`src/rtl/bm_rd.sv`:
```
// Bitmap byte reader: bursts bm_req for pack_len*4 cycles and repacks bm_q MSB-first into 32-bit words.
// First word RD_LAT+5 cycles after the accepted start; no backpressure, pack_start is dropped while busy.
module bm_rd #(
   parameter int LEN_W  = 13,
   parameter int RD_LAT = 2
) (
   input  logic             clk_sys,
   input  logic             rst_n,
   input  logic             pack_start,
   input  logic [LEN_W-1:0] pack_len,
   output logic             bm_req,
   input  logic [7:0]       bm_q,
   output logic [31:0]      pk_data,
   output logic             pk_vld,
   output logic             pk_sop,
   output logic             pk_eop,
   output logic             busy,
   output logic             done
);

   typedef enum logic [1:0] {IDLE, REQ, DRAIN, DONE} state_t;

   state_t            state;
   logic [LEN_W+1:0]  byte_cnt;
   logic [LEN_W-1:0]  len_q;
   logic [LEN_W-1:0]  word_cnt;
   logic [1:0]        lane;
   logic [23:0]       acc;
   logic [RD_LAT-1:0] req_pipe;
   logic              byte_vld;
   logic              accept;

   assign byte_vld = req_pipe[RD_LAT-1];
   // busy stays high through the done cycle, so a start there is dropped
   assign accept   = (state == IDLE) && !busy && pack_start;

   always_ff @(posedge clk_sys or negedge rst_n) begin
      if (!rst_n) begin
         state    <= IDLE;
         byte_cnt <= '0;
         len_q    <= '0;
         bm_req   <= 1'b0;
         busy     <= 1'b0;
         done     <= 1'b0;
      end else begin
         done <= 1'b0;
         case (state)
            IDLE: begin
               if (busy) begin
                  busy <= 1'b0;
               end
               if (accept) begin
                  busy  <= 1'b1;
                  len_q <= pack_len;
                  if (pack_len != '0) begin
                     byte_cnt <= {pack_len, 2'b00};
                     bm_req   <= 1'b1;
                     state    <= REQ;
                  end else begin
                     state <= DONE;
                  end
               end
            end
            REQ: begin
               // the buffer rewinds when bm_req falls, so it only drops after the last byte
               byte_cnt <= byte_cnt - (LEN_W+2)'(1);
               if (byte_cnt == (LEN_W+2)'(1)) begin
                  bm_req <= 1'b0;
                  state  <= DRAIN;
               end
            end
            DRAIN: begin
               if (req_pipe == '0 && lane == 2'd0) begin
                  state <= DONE;
               end
            end
            DONE: begin
               done  <= 1'b1;
               state <= IDLE;
            end
            default: state <= IDLE;
         endcase
      end
   end

   generate
      if (RD_LAT == 1) begin : g_pipe1
         always_ff @(posedge clk_sys or negedge rst_n) begin
            if (!rst_n) begin
               req_pipe <= '0;
            end else begin
               req_pipe <= bm_req;
            end
         end
      end else begin : g_pipen
         always_ff @(posedge clk_sys or negedge rst_n) begin
            if (!rst_n) begin
               req_pipe <= '0;
            end else begin
               req_pipe <= {req_pipe[RD_LAT-2:0], bm_req};
            end
         end
      end
   endgenerate

   always_ff @(posedge clk_sys or negedge rst_n) begin
      if (!rst_n) begin
         lane     <= 2'd0;
         word_cnt <= '0;
         acc      <= '0;
         pk_data  <= '0;
         pk_vld   <= 1'b0;
         pk_sop   <= 1'b0;
         pk_eop   <= 1'b0;
      end else begin
         pk_vld <= 1'b0;
         pk_sop <= 1'b0;
         pk_eop <= 1'b0;
         if (accept) begin
            lane     <= 2'd0;
            word_cnt <= '0;
         end else if (byte_vld) begin
            lane <= lane + 2'd1;
            case (lane)
               2'd0: acc[23:16] <= bm_q;
               2'd1: acc[15:8]  <= bm_q;
               2'd2: acc[7:0]   <= bm_q;
               2'd3: begin
                  pk_data  <= {acc, bm_q};
                  pk_vld   <= 1'b1;
                  pk_sop   <= (word_cnt == '0);
                  pk_eop   <= (word_cnt == len_q - LEN_W'(1));
                  word_cnt <= word_cnt + LEN_W'(1);
               end
               default: ;
            endcase
         end
      end
   end

endmodule

```
`config.mk`:
```
export PLATFORM = asap7
export DESIGN_NAME = bm_rd
export DESIGN_NICKNAME = d
export VERILOG_FILES = /design/src/rtl/bm_rd.sv
export SDC_FILE = /design/constraint.sdc
export NUM_CORES = 1
export LEC_CHECK = 0
export BUFFER_PORTS_ARGS = -buffer_cell BUFx4_ASAP7_75t_R
export CORE_MARGIN = 1.5
export CORE_UTILIZATION = 60
export CORNER = TC
export CTS_BUF_LIST = BUFx4_ASAP7_75t_R BUFx8_ASAP7_75t_R
export CTS_CLUSTER_DIAMETER = 25
export DETAILED_ROUTE_END_ITERATION = 6
export PLACE_DENSITY = 0.86
export RECOVER_POWER = 100
export SYNTH_ARGS = -nofsm -noshare
export SYNTH_HDL_FRONTEND = slang
export SYNTH_SLANG_ARGS = --single-unit
```
`constraint.sdc`:
```
# times in ps, capacitances in fF
create_clock -name clk_sys -period 460 [get_ports clk_sys]
set_clock_uncertainty 20 [all_clocks]
set_input_delay 69 -clock clk_sys [delete_from_list [all_inputs] [get_ports clk_sys]]
set_output_delay 69 -clock clk_sys [all_outputs]
set_load 5 [all_outputs]
```
Word-level counts from Yosys, hierarchy flattened
Cells that the tools add are included.
{ "word_totals": {"reg_bits": 109} }
{ "classes": {"reduce_logical": 21, "muxes": 28, "eq_ne": 12, "bitwise": 1, "addsub": 4} }
{ "op_table": {"columns": ["cell", "n"], "rows": [
  ["2-to-1 mux 13 bit", 3],
  ["2-to-1 mux 15 bit", 2],
  ["one-hot mux 15 bit (2 select lines)", 1],
  ["AND reduction 3 bit", 6],
  ["equality test 15 x 1 -> 1 bit, second input constant", 1],
  ["subtractor 15 x 1 -> 15 bit, second input constant", 1],
  ["2-to-1 mux 1 bit", 14],
  ["adder 13 x 1 -> 13 bit, second input constant", 1],
  ["equality test 13 bit", 1],
  ["logical NOT 13 bit", 1],
  ["nonzero test 13 bit", 1],
  ["subtractor 13 x 1 -> 13 bit, second input constant", 1],
  ["2-to-1 mux 2 bit", 6],
  ["equality test 2 bit, second input constant", 4],
  ["one-hot mux 2 bit (4 select lines)", 1],
  ["logical NOT 2 bit", 3],
  ["!= test 2 bit, second input constant", 3],
  ["nonzero test 2 bit", 3],
  ["equality test 2 x 1 -> 1 bit, second input constant", 2],
  ["AND reduction 2 bit", 2],
  ["AND reduction 4 bit", 1],
  ["logical AND 1 bit", 3],
  ["adder 2 x 1 -> 2 bit, second input constant", 1],
  ["!= test 2 x 1 -> 1 bit, second input constant", 1],
  ["other kinds (3)", 3]
]} }

Depth between registers and ports, before layout
Gate-level depths: netlist of the first run.
{ "logic_depth": {"depth_word": 5, "depth_mapped": 9, "mapped_depth_nobuf": 6} }

Worst setup path before layout of the first run
Ideal clock, no wire load.
{ "synth_path": {"kind": "register to register", "from": "reg req_pipe[1]", "to": "reg pk_eop", "n_path_buf": 3, "t_arrival_ps": 271.8, "setup_slack_ps": 146.5, "period_less_slack_ps": 313.5, "path_stages_with_launch": 10, "cell_sequence": "DFFASRHQNx1 BUFx6f OR3x1 BUFx6f OR2x2 BUFx6f INVx4 OA211x2 AND4x1 AND4x2"} }
{ "synth_via": {"elab_chain_len": 2} }
{ "synth_rtl": {"columns": ["element", "line_no", "text"], "rows": [
  ["from (decl)", "29", "logic [RD_LAT-1:0] req_pipe;"],
  ["from (signal assigned)", "100", "req_pipe <= {req_pipe[RD_LAT-2:0], bm_req};"],
  ["2-to-1 mux 1 bit", "122", "end else if (byte_vld) begin"],
  ["2-to-1 mux 1 bit", "119", "if (accept) begin"],
  ["to (signal assigned)", "132", "pk_eop <= (word_cnt == len_q - LEN_W'(1));"],
  ["to (decl)", "16", "output logic pk_eop,"]
]} }
No other way between the ends.
A chain may end at the register's enable or synchronous reset.

Final worst setup path of the first run
{ "layout_path": {"from": "reg lane[0]", "to": "reg pk_data[4]"} }
{ "layout_via": {"elab_chain_len": 2} }
{ "layout_rtl": {"columns": ["element", "line_no", "text"], "rows": [
  ["from (decl)", "27", "logic [1:0] lane;"],
  ["from (signal assigned)", "123", "lane <= lane + 2'd1;"],
  ["equality test 2 bit", "124", "case (lane)"],
  ["AND reduction 3 bit (no line)", null, null],
  ["to (signal assigned)", "129", "pk_data <= {acc, bm_q};"],
  ["to (decl)", "13", "output logic [31:0] pk_data,"]
]} }
No other way between the ends.

==> results of run 1 <==
metal layers:
metal / track usage [%] / wire, um / part of all wire, %
M2: 18.5 / 486 / 34
M4: 2.06 / 154 / 11
M3: 18.3 / 758 / 53
M7: 0 / 0 / 0
M5: 2.54 / 37 / 2.6
M6: 0 / 0 / 0
worst register-to-register path: stages (launching register included):
cell	delay, ps
DFFASRHQNx1	89
OR3x1	64
OR2x2	46
INVx1	24
BUFx6f	48
AND2x2	43
AO21x1	16
cells in the final DEF (no fill, tap or decap):
| master | instances |
|---|---|
| XNOR2x2 | 12 |
| OR4x1 | 9 |
| AND5x1 | 3 |
| AOI22x1 | 1 |
| AND2x2 | 23 |
| CKINVDCx6p67 | 1 |
| INVx4 | 2 |
| NAND3x1 | 1 |
| AOI21x1 | 11 |
| INVx1 | 67 |
| INVx5 | 1 |
| BUFx8 | 1 |
| AO32x1 | 6 |
| NOR2x1 | 20 |
| OAI22x1 | 2 |
| BUFx4 | 70 |
| AO222x2 | 1 |
| NAND2x1 | 60 |
| BUFx2 | 4 |
| AND3x1 | 27 |
| OAI21x1 | 5 |
| TIEHIx1 | 109 |
| AND4x1 | 15 |
| OA211x2 | 4 |
| AO22x1 | 2 |
| OR5x1 | 3 |
| DFFASRHQNx1 | 109 |
| AO221x1 | 5 |
| INVx6 | 1 |
| AND4x2 | 1 |
| OR3x1 | 11 |
| NOR3x1 | 1 |
| AND5x2 | 1 |
| XOR2x2 | 9 |
| BUFx6f | 1 |
| OR2x2 | 4 |
| AO21x1 | 38 |
| OA21x2 | 51 |
cell families (layout without fill, tap and decap cells):
family	count (synthesis)	in the layout	share of synthesized area (%)
AOI/OAI and AO/OA	126	126	16.4
and+or+nand+nor	179	179	20.6
other	1	109	0.0545
xor gates and xnor gates	21	21	4.20
buffers and inverters	101	148	7.25
DFF	109	109	51.5
state kept, by name (all words and copies together), names as in the netlist:
signal    cells
busy          1
len_q        13
pk_eop        1
done          1
word_cnt     13
acc          24
pk_vld        1
pk_data      32
req_pipe      2
pk_sop        1
state         2
lane          2
byte_cnt     15
bm_req        1
path summary, 6_finish.rpt:
path	cells past startpoint	end	slack, ps	startpoint
hold / removal	3	byte_cnt[2]	5	pack_len[0]
max in group asynchronous	2	pk_data[10]	150	rst_n
hold reg to reg	1	req_pipe[1]	32	req_pipe[0]
setup / recovery	6	pk_data[4]	92	lane[0]
setup reg to reg	6	pk_data[4]	92	lane[0]
min in group asynchronous	1	pk_data[20]	56	rst_n
stage by stage:
step,total power [uW],std cells
floorplan,1120,645
global placement,1200,760
detailed placement,1220,760
CTS,1360,776
global route,1410,776
finish,1360,776
power groups by stage:
| stage | combinational, uW | sequential, uW | clock (uW) |
|---|---|---|---|
| after floorplan | 600 | 516 | 0 |
| after global placement | 660 | 544 | 0 |
| after detailed placement | 672 | 548 | 0 |
| after global routing | 701 | 547 | 160 |
| final | 673 | 540 | 151 |
| after CTS | 675 | 539 | 151 |
layout make-up:
class                           count  area [sq um]
Tap cell                           84          2.45
Inverter                           67          2.93
Tie cell                          109          4.77
Timing Repair Buffer               65          6.56
Clock inverter                      5         0.744
Clock buffer                       11          1.20
Sequential cell                   109          41.3
Multi-Input combinational cell    326          33.1
Fill cell                         667          37.4
==> flow_metrics.tcl, run 1 <==
set metrics [dict create \
    clockPowerShare_pct 11.0 \
    die_h_um 14.6 \
    syn_area_per_cell_sq_um 0.149 \
    cpMaxStageDelayCell "DFFASRHQNx1" \
    cts-resized-gates 0 \
    place_ws_ps 110 \
    critPathKind "reg2reg" \
    dpl_cell_area_sq_um 91.2 \
    numCtsBuffers 9 \
    drt-initial-drc-count 190 \
    vias 5391 \
    cts_tree "built" \
    p_int_uw 822 \
    async_flop_share_pct 100 \
    ys_seq_area_share_pct 51.5 \
    gr-total-overflow 0 \
    synth_area_leaders "DFFASRHQNx1 (51%), NAND2x1 (6.5%), OA21x2 (6.5%)" \
    h-tree-depth 3 \
    grt_start_max_net_pins 103 \
    routed_via_density 6.95 \
    drv_cap 0 \
    max_stage_delay_ps 89 \
    status "complete, but fails checks" \
    post-route-min-period_ps 368 \
    synth_top_area_cell "DFFASRHQNx1" \
    remaining_drc_errors 0 \
    cp_max_fo 56 \
    fin_nets 711 \
    synth_common_cells "DFFASRHQNx1 (109), INVx1 (66), NAND2x1 (60)" \
    fin_crit_sh_pct 80.0 \
    ant_nets 0 \
    dieArea_sq_um 212 \
    initial_core_util_pct 61.5 \
    yosysWarnings 1 \
    start_kind "flip-flop" \
    critPathCaptureType "flip-flop" \
    synth_cell_types 35 \
    hold_buffers 0 \
    seqPwrFrac_pct 39.6 \
    track_usage_pct 8.49 \
    yosysMostFrequentCell "DFFASRHQNx1" \
    yosysTopAreaCellShare_pct 51.5 \
    grt_pass1_vias 4873 \
    switching_share_pct 39.7 \
    power.density_mw_per_mm2 14700 \
    max_freq_mhz 2720 \
    post-dp-hpwl_mm 1.07 \
    hp-class "in2reg" \
    setup_ws_ps 92.0 \
    synth_ff_type "DFFASRHQNx1" \
    tightest_slew_ps 489 \
    antenna_cells 0 \
    wire_per_inst_um 1.85 \
    pwr-share-comb_pct 49.4 \
    clock_path_buffers 2 \
    required_ps 492 \
    path_cells "OR3x1 -> OR2x2 -> INVx1 -> BUFx6f -> AND2x2 -> AO21x1" \
    post-route-util_pct 71.4 \
    path_clk_slew_ps 34 \
    grt_pass1_wl_mm 2.34 \
    pin_count 62 \
    netlist_area_sq_um 80.3 \
    core_sq_um 130 \
    clk_latency_ps 69 \
    routed_wl_mm 1.44 \
    crit_family "simple AND/OR/NAND/NOR gates" \
    rows 42 \
    finalSetupViolCount 0 \
    finalHoldWorstSlack_ps 5.43 \
    fin_tns_setup_ps 0 \
    port_buffers 61 \
    die_w_um 14.6 \
    finalHoldViolations 0 \
    dr.pass1.iters 4 \
    switchingPower_uw 541 \
    gp_congestion 0.552 \
    maxSlewViolCount 103 \
    path_buf_inv 2 \
    grt_setup_unrepaired "no" \
    post_cts.repair.setup_buffers 0 \
    clockRootBuffer "BUFx4" \
    p_leak_uw 0.0616 \
    drive_gt1_share_pct 27.0 \
    ys_seq_elements 109 \
    relSlewSlack_pct -52.7 \
    syn_inst 537 \
    final_area_sq_um 93.1 \
    ir_drop_mv 3.90 \
    syn_to_final_growth_pct 15.9 \
    cp.arrival_ps 400 \
    cts.sinks 109 \
    violations "max-slew violations" \
]
(Power assumes the default switching activity.)
==> inputs of run 2 (changes only) <==
CORE_UTILIZATION = 55   (was 60)
PLACE_DENSITY = 0.84   (was 0.86)
clock period = 330 ps   (was 460 ps; I/O delays follow)
==> run 2 against run 1 <==
The run now ends clean. Via count is 3.4% higher. Hold slack worse by 1.1 ps. Routed wire length is 6.5% higher. Highest routed layer unchanged. Combinational power is 53% higher. Setup slack worse by 79 ps.
==> flow_metrics.tcl, run 2 (synthesis gave the netlist of run 1 again) <==
set metrics [dict create \
    clock_path_buffers 2 \
    final_area_sq_um 97.4 \
    fin_crit_sh_pct 96.0 \
    dr.pass1.iters 4 \
    top_register "pk_data" \
    stdcell_count 836 \
    required_ps 373 \
    clk_latency_ps 68 \
    ant_nets 0 \
    die_h_um 15.1 \
    gr-total-overflow 0 \
    drive_gt1_share_pct 32.6 \
    drt-initial-drc-count 146 \
    core_sq_um 143 \
    remaining_drc_errors 0 \
    largest_register_ffs 32 \
    hp-class "in2reg" \
    ir_drop_mv 4.98 \
    place_inst 792 \
    die_w_um 15.1 \
    fin_tns_setup_ps 0 \
    cp.arrival_ps 360 \
    cts_tree "built" \
    routed_wl_mm 1.53 \
    setup_ws_ps 13.4 \
    cts.sinks 109 \
    dieArea_sq_um 227 \
    grt_start_max_net_pins 55 \
    post-route-util_pct 68.0 \
    vias 5576 \
    grt_pass1_vias 5038 \
    numCtsBuffers 9 \
    drv_cap 0 \
    tightest_slew_ps 146 \
    cp_max_fo 16 \
    post-dp-hpwl_mm 1.13 \
    post_cts.repair.setup_buffers 0 \
    critPathCaptureType "flip-flop" \
    track_usage_pct 8.22 \
    maxSlewViolCount 0 \
    antenna_cells 0 \
    cpMaxStageDelayCell "DFFASRHQNx1" \
    pin_count 62 \
    dpl_cell_area_sq_um 93.9 \
    relSlewSlack_pct 54.4 \
    fin_nets 767 \
    wire_per_inst_um 1.83 \
    routed_via_density 6.67 \
    status "complete, no violations" \
    path_clk_slew_ps 32 \
    finalSetupViolCount 0 \
    clockRootBuffer "BUFx4" \
    max_freq_mhz 3160 \
    p_leak_uw 0.0671 \
    reg_top3 "pk_data (32), acc (24), byte_cnt (15)" \
    rows 44 \
    initial_core_util_pct 56.1 \
    max_stage_delay_ps 63 \
    critPathKind "reg2reg" \
    layout_common_cells "DFFASRHQNx1 (109), TIEHIx1 (109), BUFx4 (69)" \
    gp_congestion 0.532 \
    syn_to_final_growth_pct 21.3 \
    post-route-min-period_ps 317 \
    h-tree-depth 3 \
    start_kind "flip-flop" \
    grt_pass1_wl_mm 2.45 \
    grt_setup_unrepaired "no" \
    path_cells "BUFx2 -> NAND2x1 -> OR3x1 -> AO21x1 -> BUFx2 -> AO21x1 -> AO222x2" \
    power.density_mw_per_mm2 19900 \
    port_buffers 61 \
    place_ws_ps 18.3 \
    finalHoldViolations 0 \
]
[run 2: critical path, delay by kind of cell, from the launching register on]
family	cells	cell delay, ps
compound gates	3	99
buf+inv	2	76
flops	1	63
simple gates	2	50
[run 2: area by class of cell]
class	count	area [sq um]
clock inverters	7	0.612
inverters	67	2.97
tie cells	109	4.77
multi-input cells	326	33.2
repair buffers	121	11.0
fillers	703	45.7
flip-flops and latches	109	41.3
well taps	88	2.57
clock buffers	9	0.919
[run 2: per-stage QoR]
| stage | hold WS, ps | total power, uW |
|---|---|---|
| after floorplan | 8.34 | 1560 |
| after global placement | 31.2 | 1730 |
| after detailed placement | 32.2 | 1750 |
| after CTS | 0.604 | 1940 |
| after global routing | 0.412 | 2010 |
| final | 4.37 | 1940 |
[run 2: worst paths after layout]
check	from	slack [ps]	to	cells after the start
max	state[1]	13	byte_cnt[7]	7
min	pack_len[2]	4	len_q[2]	3
max reg2reg	state[1]	13	byte_cnt[7]	7
min reg2reg	req_pipe[0]	29	req_pipe[1]	1
max in group asynchronous	rst_n	163	len_q[0]	5
min in group asynchronous	rst_n	13	pk_data[25]	4
[run 2: per-layer routing]
metal	vias to the layer above	routed length [um]	global-route usage [%]	part of all wire, %
M3	416	805	17.3	53
M4	35	162	1.91	11
M5	0	27	2.14	1.8
M7	-	0	0	0
M6	0	0	0	0
M1	2086	-	-	-
M2	3039	534	18.6	35
[run 2: repair_timing]
action                                  4_1_cts  5_1_grt
endpoints found under the setup margin        0        1
resized for setup                             0        2
hold buffers                                 23        5
endpoints found under the hold margin        89        6
[run 2: report_power, final]
part | internal, uW | switching (uW) | total (uW)
clock network | 60.2 | 134 | 194
logic | 514 | 514 | 1030
registers | 602 | 112 | 715
total | 1180 | 761 | 1940
==> inputs of run 3 (changes only) <==
RECOVER_POWER = 25   (was 100)
==> run 3 against run 2 <==
Register-to-register slack improved by 2 ps. Via count barely moved. Hold slack improved by 0.60 ps. Routed wire length fell by 0.20%. Core utilization rose by 0.092 points. Critical path depth fell by 1. Sequential cell count did not move. First-iteration DRC count rose by 2.7%. Sequential share of layout area fell by 0.057 points. Non-clock buffer count did not move. Critical path type unchanged. Largest cell class unchanged.
==> flow_metrics.tcl, run 3 (synthesis gave the netlist of run 1 again) <==
set metrics [dict create \
    gp_congestion 0.532 \
    fin_nets 767 \
    maxUsedRoutingLayer "M5" \
    max_freq_mhz 3180 \
    grt_pass1_vias 5038 \
    routed_wl_mm 1.53 \
    hold_depth 3 \
    p_leak_uw 0.0676 \
    power.density_mw_per_mm2 19900 \
    required_ps 361 \
    grt_start_max_net_pins 55 \
    ir_drop_mv 4.99 \
    initial_core_util_pct 56.1 \
    m4_length_um 160 \
    ant_nets 0 \
    post-route-min-period_ps 315 \
    port_buffers 61 \
    clk_latency_ps 68 \
    min_from "pack_len[2]" \
    holdPathEnd "len_q[2]" \
    post_cts.repair.setup_buffers 0 \
    worst-r2r-cell-count 6 \
    layout_common_cells "DFFASRHQNx1 (109), TIEHIx1 (109), BUFx4 (69)" \
    rows 44 \
    die_h_um 15.1 \
    critPathKind "reg2reg" \
    pin_count 62 \
    drive_gt1_share_pct 32.6 \
    m2_length_um 536 \
    top_register "pk_data" \
    relSlewSlack_pct 53.8 \
    cp.arrival_ps 345 \
    cp_max_fo 54 \
    gr-total-overflow 0 \
    reg_top3 "pk_data (32), acc (24), byte_cnt (15)" \
    grt_setup_unrepaired "no" \
    remaining_drc_errors 0 \
    critPathCaptureType "flip-flop" \
    start_kind "flip-flop" \
    finalHoldViolations 0 \
    numCtsBuffers 9 \
    hp-class "in2reg" \
    rrSetupSlack_ps 15 \
    core_sq_um 143 \
    r2r-end "pk_data[7]" \
    die_w_um 15.1 \
    post-dp-hpwl_mm 1.13 \
    startpoint "req_pipe[1]" \
    dr.pass1.iters 4 \
    maxSlewViolCount 0 \
    clock_path_buffers 2 \
    status "complete, no violations" \
    grt_pass1_wl_mm 2.45 \
    power_uw 1940 \
    path_clk_slew_ps 32 \
    drv_cap 0 \
    clockRootBuffer "BUFx4" \
    syn_to_final_growth_pct 21.4 \
    antenna_cells 0 \
    largest_register_ffs 32 \
    fin_crit_sh_pct 95.3 \
    cts.sinks 109 \
    finalSetupViolCount 0 \
    track_usage_pct 8.22 \
    dieArea_sq_um 227 \
    vias 5571 \
    fin_tns_setup_ps 0 \
    dr_wl_m3_um 801 \
    wire_per_inst_um 1.83 \
    cts_tree "built" \
    routed_via_density 6.66 \
    drt-initial-drc-count 150 \
    h-tree-depth 3 \
    crit-reg2reg-launch "req_pipe[1]" \
    tightest_slew_ps 148 \
]
## run 3: cell types whose count changed in the layout (fill, tap and decap cells not counted)
| cell | delta |
|---|---|
| BUFx2 | -9 |
| BUFx3 | +9 |
## run 3: layer usage
| metal | global-route usage [%] | vias up |
|---|---|---|
| M7 | 0 | - |
| M3 | 17.3 | 404 |
| M5 | 2.14 | 0 |
| M4 | 1.91 | 39 |
| M1 | - | 2086 |
| M2 | 18.6 | 3042 |
| M6 | 0 | 0 |
## run 3: critical path, cell delays in order, from the launching register on
cell	delay [ps]
DFFASRHQNx1	66
OR3x1	51
OR2x6	39
INVx4	12
BUFx8	40
AND2x2	35
AO21x1	16
## run 3: worst max path at each step
stage / to / slack (ps) / cells past startpoint
2_1_floorplan: pk_eop / 16 / 9
3_3_place_gp: pk_data[17] / 23 / 7
3_5_place_dp: pk_data[13] / 18 / 7
4_1_cts: pk_data[7] / 17 / 6
5_1_grt: pk_data[7] / 8 / 6
6_report: pk_data[7] / 15 / 6
## run 3: cell type report
cell class	count	area [sq um]
inverter	67	2.97
fill	696	45.6
clock buffer	9	0.919
multi-input combinational	326	33.2
tap	88	2.57
timing repair buffer	121	11.1
clock inverter	7	0.612
tie	109	4.77
sequential	109	41.3
## run 3: what timing repair did
item                       CTS  global route
hold endpoints to repair    89             6
hold buffers                23             5
setup endpoints to repair    0             1
gates resized for setup      0             2
## run 3: power breakdown
| group | total, uW | internal, uW | switching, uW |
|---|---|---|---|
| Clock | 194 | 60.2 | 134 |
| Combinational | 1030 | 517 | 516 |
| Sequential | 715 | 602 | 112 |
## run 3: per-stage QoR
stage / setup slack (ps) / utilization [%] / std cells / hold slack [ps] / instance area (sq um)
after detailed placement: 18.3 / 65.7 / 792 / 32.2 / 93.9
final: 15.4 / 68.1 / 836 / 4.96 / 97.5
after floorplan: 16.5 / - / 645 / 8.34 / 85.0
after global routing: 8.15 / 68.1 / 836 / 0.407 / 97.5
after CTS: 16.9 / 67.9 / 831 / 0.604 / 97.1
after global placement: 22.8 / 65.7 / 792 / 31.2 / 93.9
